[src/rtl/serial_mag_comparator.sv]
// Bit-serial magnitude comparator.
// Takes WIDTH per-bit e/g/l triples from a 1-bit comparator cell, one per
// bit_valid cycle, and produces a one-hot word verdict with a done pulse.
//
// state     | meaning
// ----------+-----------------------------------------------------------
// S_IDLE    | waiting for start; outputs hold the last verdict
// S_COMPARE | accepting triples on bit_valid; busy=1
// S_DONE    | one cycle; done=1, verdict visible; start here restarts
module serial_mag_comparator #(
    parameter int WIDTH     = 8,
    parameter bit MSB_FIRST = 1'b1
) (
    input  logic clk,
    input  logic rst,
    input  logic start,
    input  logic bit_valid,
    input  logic e_in,
    input  logic g_in,
    input  logic l_in,
    output logic busy,
    output logic done,
    output logic e,
    output logic g,
    output logic l,
    output logic err
);

    localparam int CW = $clog2(WIDTH + 1);

    typedef enum logic [1:0] {
        S_IDLE    = 2'd0,
        S_COMPARE = 2'd1,
        S_DONE    = 2'd2
    } state_t;

    typedef enum logic [1:0] {
        V_EQ = 2'd0,
        V_GT = 2'd1,
        V_LT = 2'd2
    } verdict_t;

    state_t        state;
    state_t        state_nxt;
    verdict_t      verdict;
    verdict_t      verdict_nxt;
    logic [CW-1:0] count;
    logic          decided;
    logic          err_nxt;
    logic          start_acc;
    logic          accept;
    logic          last_bit;
    logic          legal;
    logic          take_bit;

    // start is only honoured when no comparison is running
    assign start_acc = start && ((state == S_IDLE) || (state == S_DONE));
    assign accept    = (state == S_COMPARE) && bit_valid;
    assign last_bit  = accept && (count == CW'(WIDTH - 1));
    // exactly one of three: odd number set, but not all three
    assign legal     = (e_in ^ g_in ^ l_in) && !(e_in && g_in && l_in);
    // MSB first: first unequal bit decides; LSB first: last unequal bit wins
    assign take_bit  = accept && !e_in && (!MSB_FIRST || !decided);

    // running verdict and sticky error including the triple taken this cycle
    always_comb begin
        verdict_nxt = verdict;
        err_nxt     = err;
        if (take_bit) begin
            verdict_nxt = g_in ? V_GT : V_LT;
        end
        if (accept && !legal) begin
            err_nxt = 1'b1;
        end
    end

    // state register
    always_ff @(posedge clk) begin
        if (rst) begin
            state <= S_IDLE;
        end else begin
            state <= state_nxt;
        end
    end

    // next-state and status outputs
    always_comb begin
        state_nxt = state;
        busy      = 1'b0;
        done      = 1'b0;
        case (state)
            S_IDLE: begin
                if (start) begin
                    state_nxt = S_COMPARE;
                end
            end
            S_COMPARE: begin
                busy = 1'b1;
                if (last_bit) begin
                    state_nxt = S_DONE;
                end
            end
            S_DONE: begin
                done      = 1'b1;
                state_nxt = start ? S_COMPARE : S_IDLE;
            end
            default: begin
                state_nxt = S_IDLE;
            end
        endcase
    end

    // bit counter, running verdict, error flag and registered word verdict
    always_ff @(posedge clk) begin
        if (rst) begin
            count   <= '0;
            verdict <= V_EQ;
            decided <= 1'b0;
            err     <= 1'b0;
            e       <= 1'b0;
            g       <= 1'b0;
            l       <= 1'b0;
        end else if (start_acc) begin
            count   <= '0;
            verdict <= V_EQ;
            decided <= 1'b0;
            err     <= 1'b0;
            e       <= 1'b0;
            g       <= 1'b0;
            l       <= 1'b0;
        end else if (accept) begin
            count   <= count + CW'(1);
            verdict <= verdict_nxt;
            err     <= err_nxt;
            if (take_bit) begin
                decided <= 1'b1;
            end
            if (last_bit) begin
                // a corrupted comparison reports no verdict at all
                e <= !err_nxt && (verdict_nxt == V_EQ);
                g <= !err_nxt && (verdict_nxt == V_GT);
                l <= !err_nxt && (verdict_nxt == V_LT);
            end
        end
    end

endmodule

[config.mk]
export PLATFORM = ihp-sg13g2
export DESIGN_NAME = serial_mag_comparator
export DESIGN_NICKNAME = d
export VERILOG_FILES = /design/src/rtl/serial_mag_comparator.sv
export SDC_FILE = /design/constraint.sdc
export NUM_CORES = 1
export LEC_CHECK = 0
export BUFFER_PORTS_ARGS = -buffer_cell sg13g2_buf_2
export CAP_MARGIN = 20
export CORE_UTILIZATION = 30
export DETAILED_ROUTE_END_ITERATION = 10
export GPL_ROUTABILITY_DRIVEN = 1
export GPL_TIMING_DRIVEN = 0
export PLACE_DENSITY_LB_ADDON = 0.05
export SLEW_MARGIN = 25
export SYNTH_ARGS = -nofsm -noshare
export SYNTH_HDL_FRONTEND = slang
export SYNTH_SLANG_ARGS = --single-unit
export TNS_END_PERCENT = 1
[constraint.sdc]
create_clock -name clk -period 1.5 [get_ports clk]
set_clock_uncertainty 0.1 [all_clocks]
set_input_delay 0.075 -clock clk [delete_from_list [all_inputs] [get_ports clk]]
set_output_delay 0.075 -clock clk [all_outputs]
set_load 0.1 [all_outputs]
==> summary.txt, run 1 <==
Logic synthesis
  • Simple-gate area share of the yosys netlist: 26.39%
  • Synth cell types: 22
  • Main synth FF type: dfrbpq_1
  • Synth top area cells: dfrbpq_1 53%, nor2_1 5.4%, nand2b_1 3.7%, buf_4 3.6%, or4_1 3.6%
  • Most numerous cell in the Yosys netlist: dfrbpq_1
  • Compound-Gate Fraction of Synth Area: 7.196%
  • Post-synthesis xor/xnor area fraction: 4.798%
  • Synth area leader: dfrbpq_1
  • Synth warn: 1
  • Netlist Area Pre-Place: 0.001210 sq mm
  • Avg Synthesized Cell Area: 17.29 sq um
  • Mux share of post-synthesis cell area: 2.999%
  • Seq cells post-synth: 13
  • Gate Count Post-Synth: 70
  • Most frequent cells after synthesis: 13 x dfrbpq_1, 9 x nor2_1, 5 x nand2b_1
  • Register area share after synthesis: 52.62%
  • Largest family of logic cells by synthesized area: simple AND/OR/NAND/NOR gates
  • Area fraction of the dominant cell type after synthesis: 52.62%

Power and ir drop
  • Power consumption: 0.6426 mW
  • Sw Ratio: 16.57%
  • Sequential cell fraction of total power: 73.7%
  • Max VDD drop: 2263 uV
  • P_int: 0.5359 mW
  • Net Sw Power: 0.1065 mW
  • Clock Power Share: 17.5%
  • Gate power share: 8.8%
  • Leak Pwr: 148.7 nW
  • PD cells: 435.6 mW/mm^2

CTS
  • H-tree depth: 1
  • Root Driver: buf_2
  • Clk buf depth: 2
  • Post-CTS resize count: 0
  • TritonCTS Buffers: 3
  • Clk pin slew, worst setup/hold paths: 80 ps
  • CTS tree: done
  • TritonCTS Sinks: 13
  • Worst-skew pair later-pin latency: 170 ps

Final layout
  • Final Net Count: 108
  • Post-route insts no fill: 100
  • Diodes inserted: 0
  • Share of cells above drive strength 1: 20.00%
  • Syn-to-layout area delta: 21.89%
  • Fin util: 38.79%
  • Fill cells: 256
  • Final Cell Area: 0.001475 sq mm

Route
  • Post-Route WL: 1880 um
  • Via Count: 512
  • Remaining DRCs: 0
  • Pre-Repair DR Iteration Count: 2
  • First DRT Iteration DRCs: 7
  • Antenna Nets Post-Route: 0
  • DR WL/cell: 18.80 um
  • Vias per std cell: 5.120

Global routing
  • Number of global-route vias before repair: 592
  • First-pass GRT wire length: 3319 um
  • GR Overflow Total: 0
  • Largest net degree at the start of global routing: 9
  • GRT Total Usage: 3.190%
  • Initial antenna violation count: 0

Place
  • Port Buf Inserts: 12
  • Pre-CTS setup slack: 268.5 ps
  • Placed Cells: 94
  • DP Area: 0.001410 sq mm
  • Final GP Congestion: 0.4703

Setup path
  • Critical path class: register to register
  • CP Launch Type: register
  • Worst EP required: 1450 ps
  • Crit Path Max Fanout: 8
  • Slowest stage cell, crit path: dfrbpq_1
  • Critical Path End Type: register
  • Crit path arrival time: 1180 ps
  • Crit-path cells: nand3b_1, buf_4, or4_1, buf_4, or4_1, o21ai_1
  • CP peak stage delay: 230 ps

STA
  • Final Hold Fails: 0
  • Crit share post-route: 82.43%
  • RSZ-0062 raised after global routing: no
  • Rel. slew slack: 90.19%
  • Worst-margin pin slew: 245.9 ps
  • Setup TNS: 0 ps
  • Max-slew violations: 0
  • Worst hold slack: 48.97 ps
  • Clock period minus worst slack: 1236 ps
  • Final worst slack: 263.5 ps
  • Max-fanout violation count: 0
  • # setup viols final: 0
  • F_max: 808.7 MHz

Floorplanning
  • Die Y: 98.52 um
  • Die width: 98.52 um
  • Cell Rows: 16
  • Die Area: 0.009705 sq mm
  • I/O pin cnt: 13
  • Total core area: 0.003803 sq mm
  • Starting Density: 31.82%
  • Well Taps: 0

Worst hold path
  • Worst Hold Class: primary input to register

Run
  • Max_cap viols: 0

Run status
  • Status: finished, final reports clean
==> final cells by class <==
cell class	instances	area [sq um]	area share [%]
tie	13	94.35	6.396
inverter	4	21.77	1.476
clock inverter	1	5.443	0.3690
clock buffer	3	27.22	1.845
timing repair buffer	14	141.5	9.594
multi-input combinational	49	504.4	34.19
buffer	3	43.55	2.952
sequential	13	636.9	43.17
==> routing by layer <==
layer	global-route usage, %	vias to the layer above	routed length [um]	share of wire, %
Metal5	0	-	0	0
Metal4	0	0	0	0
Metal3	5.237	0	904	48
Metal2	7.835	222	976	52
Metal1	-	290	-	-
==> timing repair <==
item	in CTS	in global routing
setup buffers	0	0
hold buffers	2	0
hold endpoints to repair	3	0
==> state kept, by name, summed over array words and instances, names as in the netlist <==
register and flops:
verdict 2, g 1, err 1, count 4
e 1, decided 1, state 2, l 1
==> worst paths after layout <==
path                                             from                     to  slack (ps)  cells after the start
worst max-delay path            state[0]$_SDFFE_PP0P_         l$_SDFFE_PP0P_         260                      6
worst min-delay path                        bit_valid  count[1]$_SDFFE_PP0P_          50                      4
worst max register to register  state[0]$_SDFFE_PP0P_         l$_SDFFE_PP0P_         260                      6
worst min register to register         g$_SDFFE_PP0P_         g$_SDFFE_PP0P_         200                      2
==> placed cells by master (no fill, tap or decap) <==
cell / count
buf_4: 3
nor3_2: 1
inv_1: 5
nand3b_1: 1
xnor2_1: 1
xor2_1: 3
nand3_1: 4
dlygate4sd3_1: 2
or4_1: 3
a221oi_1: 1
o21ai_1: 4
or3_1: 1
buf_2: 15
nor2b_2: 1
nand2b_1: 5
and2_1: 1
mux2_1: 2
nor3_1: 1
nor2b_1: 3
tiehi: 13
nor2_1: 9
nand2_1: 2
a21oi_1: 4
dfrbpq_1: 13
or2_1: 2
==> cell families (layout without fill, tap and decap cells) <==
group,Yosys count,count (layout)
muxes,2,2
buffers and inverters,7,25
and+or+nand+nor,34,34
AOI/OAI and AO/OA,9,9
xor gates and xnor gates,4,4
DFF,13,13
other,1,13
==> worst max-delay path, delay by kind of cell (launching register included) <==
family,cells,cell delay [ps]
buffers and inverters,2,210
AO/OA/AOI/OAI,1,90
flip-flops,1,230
AND/OR/NAND/NOR,3,490
==> power by group through the flow <==
| stage | Clock, mW | Combinational (mW) | Sequential, mW |
|---|---|---|---|
| after floorplan | 0 | 0.0357 | 0.486 |
| after global placement | 0 | 0.0533 | 0.484 |
| after detailed placement | 0 | 0.0536 | 0.484 |
| after CTS | 0.120 | 0.0570 | 0.473 |
| after global routing | 0.134 | 0.0631 | 0.472 |
| final | 0.113 | 0.0565 | 0.473 |
Power figures use the tool's default switching activity.
==> inputs of run 2 (changes only) <==
==> constraint.sdc (replaced) <==
create_clock -name clk -period 1.2 [get_ports clk]
set_clock_uncertainty 0.1 [all_clocks]
set_input_delay 0.06 -clock clk [delete_from_list [all_inputs] [get_ports clk]]
set_output_delay 0.06 -clock clk [all_outputs]
set_load 0.1 [all_outputs]
==> run 2 against run 1 <==
Against the previous run:
- wire length rose by 4.2%
- largest cell class unchanged
- critical path type unchanged
- worst hold slack got worse by 16 ps
- sequential share of layout area fell by 0.69 points
- sequential power rose by 25%
- count of clock-buffer cells in the layout did not move
- maximum frequency rose by 3.3%
- cell area rose by 2.2%
- first-iteration DRC count fell by 14%
==> summary.txt, run 2 (synthesis results as in run 1) <==
Power and ir drop
  • PD cells: 535.5 mW/mm^2
  • Leak Pwr: 147.3 nW
  • Max VDD drop: 2826 uV
  • Sw Ratio: 16.67%
  • Sequential cell fraction of total power: 73.4%
  • Net Sw Power: 0.1346 mW
  • Gate power share: 9.2%
  • P_int: 0.6727 mW
  • Clock Power Share: 17.5%

Floorplanning
  • Total core area: 0.003803 sq mm
  • Starting Density: 31.82%
  • Cell Rows: 16
  • Well Taps: 0
  • Die Area: 0.009705 sq mm
  • Die Y: 98.52 um
  • I/O pin cnt: 13
  • Die width: 98.52 um

Route
  • Post-Route WL: 1959 um
  • DR WL/cell: 18.84 um
  • First DRT Iteration DRCs: 6
  • Via Count: 523
  • Remaining DRCs: 0
  • Pre-Repair DR Iteration Count: 2
  • Vias per std cell: 5.029
  • Antenna Nets Post-Route: 0

Global routing
  • GR Overflow Total: 0
  • Largest net degree at the start of global routing: 9
  • First-pass GRT wire length: 3448 um
  • GRT Total Usage: 3.312%
  • Initial antenna violation count: 0
  • Number of global-route vias before repair: 612

CTS
  • Clk buf depth: 2
  • TritonCTS Buffers: 3
  • TritonCTS Sinks: 13
  • H-tree depth: 1
  • CTS tree: done
  • Clk pin slew, worst setup/hold paths: 80 ps
  • Worst-skew pair later-pin latency: 170 ps
  • Root Driver: buf_2

Final layout
  • Max FFs per register: 4
  • Fill cells: 252
  • Share of cells above drive strength 1: 21.15%
  • Biggest regs: count (4), state (2), verdict (2)
  • Diodes inserted: 0
  • Syn-to-layout area delta: 24.59%
  • Post-route insts no fill: 104
  • Most frequent cells in the layout: 15 x buf_2, 13 x tiehi, 11 x dfrbpq_1
  • Final Net Count: 112
  • Most common cell after layout, fill and taps aside: buf_2
  • Top reg by flops: count

Setup path
  • CP Launch Type: register
  • Critical Path End Type: register
  • Worst reg-to-reg setup slack: 2 ps
  • Critical path class: register to register
  • Reg-to-reg startpoint: state[1]$_SDFFE_PP0P_
  • Worst EP required: 1140 ps
  • Crit Path Max Fanout: 8
  • Crit path from: state[1]$_SDFFE_PP0P_
  • Crit path arrival time: 1140 ps

Run
  • Max_cap viols: 0

STA
  • Worst hold slack: 32.51 ps
  • Max-slew violations: 0
  • Max-fanout violation count: 0
  • # setup viols final: 0
  • Rel. slew slack: 90.00%
  • Worst-margin pin slew: 250.9 ps
  • Setup TNS: 0 ps
  • RSZ-0062 raised after global routing: yes
  • Crit share post-route: 99.80%
  • F_max: 835.0 MHz
  • Final Hold Fails: 0
  • Clock period minus worst slack: 1198 ps

Place
  • Placed Cells: 94
  • Port Buf Inserts: 12
  • Final GP Congestion: 0.4703

Run status
  • Status: finished, final reports clean

Worst hold path
  • Worst Hold Class: primary input to register
  • Worst Min Path Start: bit_valid
## run 2: changes by cell type in the layout (fill, tap and decap cells not counted)
cell,change
buf_1,+4
dfrbpq_1,-2
dfrbpq_2,+2
## run 2: per-layer routing
layer	global-route usage, %	vias up	wire [um]
Metal5	0	-	0
Metal4	0	0	0
Metal3	5.429	0	954
Metal2	8.144	223	1005
Metal1	-	300	-
## run 2: through the flow
stage | setup WS (ps) | utilization [%] | cell area, sq um | power (mW)
after floorplan | 47.06 | - | 1301 | 0.6522
after CTS | -14.06 | 39.65 | 1508 | 0.8161
after global placement | -14.54 | 37.07 | 1410 | 0.6716
final | 2.427 | 39.65 | 1508 | 0.8074
after detailed placement | -31.54 | 37.07 | 1410 | 0.6722
after global routing | -72.43 | 39.65 | 1508 | 0.8396
## run 2: power by group through the flow
stage	combinational, mW	sequential (mW)	clock (mW)
finish	0.0739	0.592	0.141
global route	0.0830	0.590	0.166
CTS	0.0748	0.591	0.150
detailed placement	0.0670	0.605	0
global placement	0.0666	0.605	0
floorplan	0.0446	0.608	0
## run 2: repair_timing
item                                    CTS  global route
hold buffers                              2             0
setup buffers                             4             0
endpoints found under the setup margin    3             3
endpoints found under the hold margin     4             0
gates resized for setup                   2             0
## run 2: critical path: stages (launching register included)
cell      delay, ps
dfrbpq_2        200
nand3b_1        100
buf_4           100
or4_1           180
buf_4           100
or4_1           200
o21ai_1          90
## run 2: layout make-up
type	count	area, sq um	share of cell area (%)
timing repair buffer	18	170.6	11.31
multi-input combinational	49	504.4	33.45
sequential	13	640.5	42.48
tie	13	94.35	6.258
clock buffer	3	27.22	1.805
clock inverter	1	5.443	0.3610
inverter	4	21.77	1.444
buffer	3	43.55	2.888
## run 2: path summary, 6_finish.rpt
check / to / cells after the start
worst max-delay path: l$_SDFFE_PP0P_ / 6
worst max register to register: l$_SDFFE_PP0P_ / 6
worst min-delay path: count[1]$_SDFFE_PP0P_ / 4
worst min register to register: g$_SDFFE_PP0P_ / 2
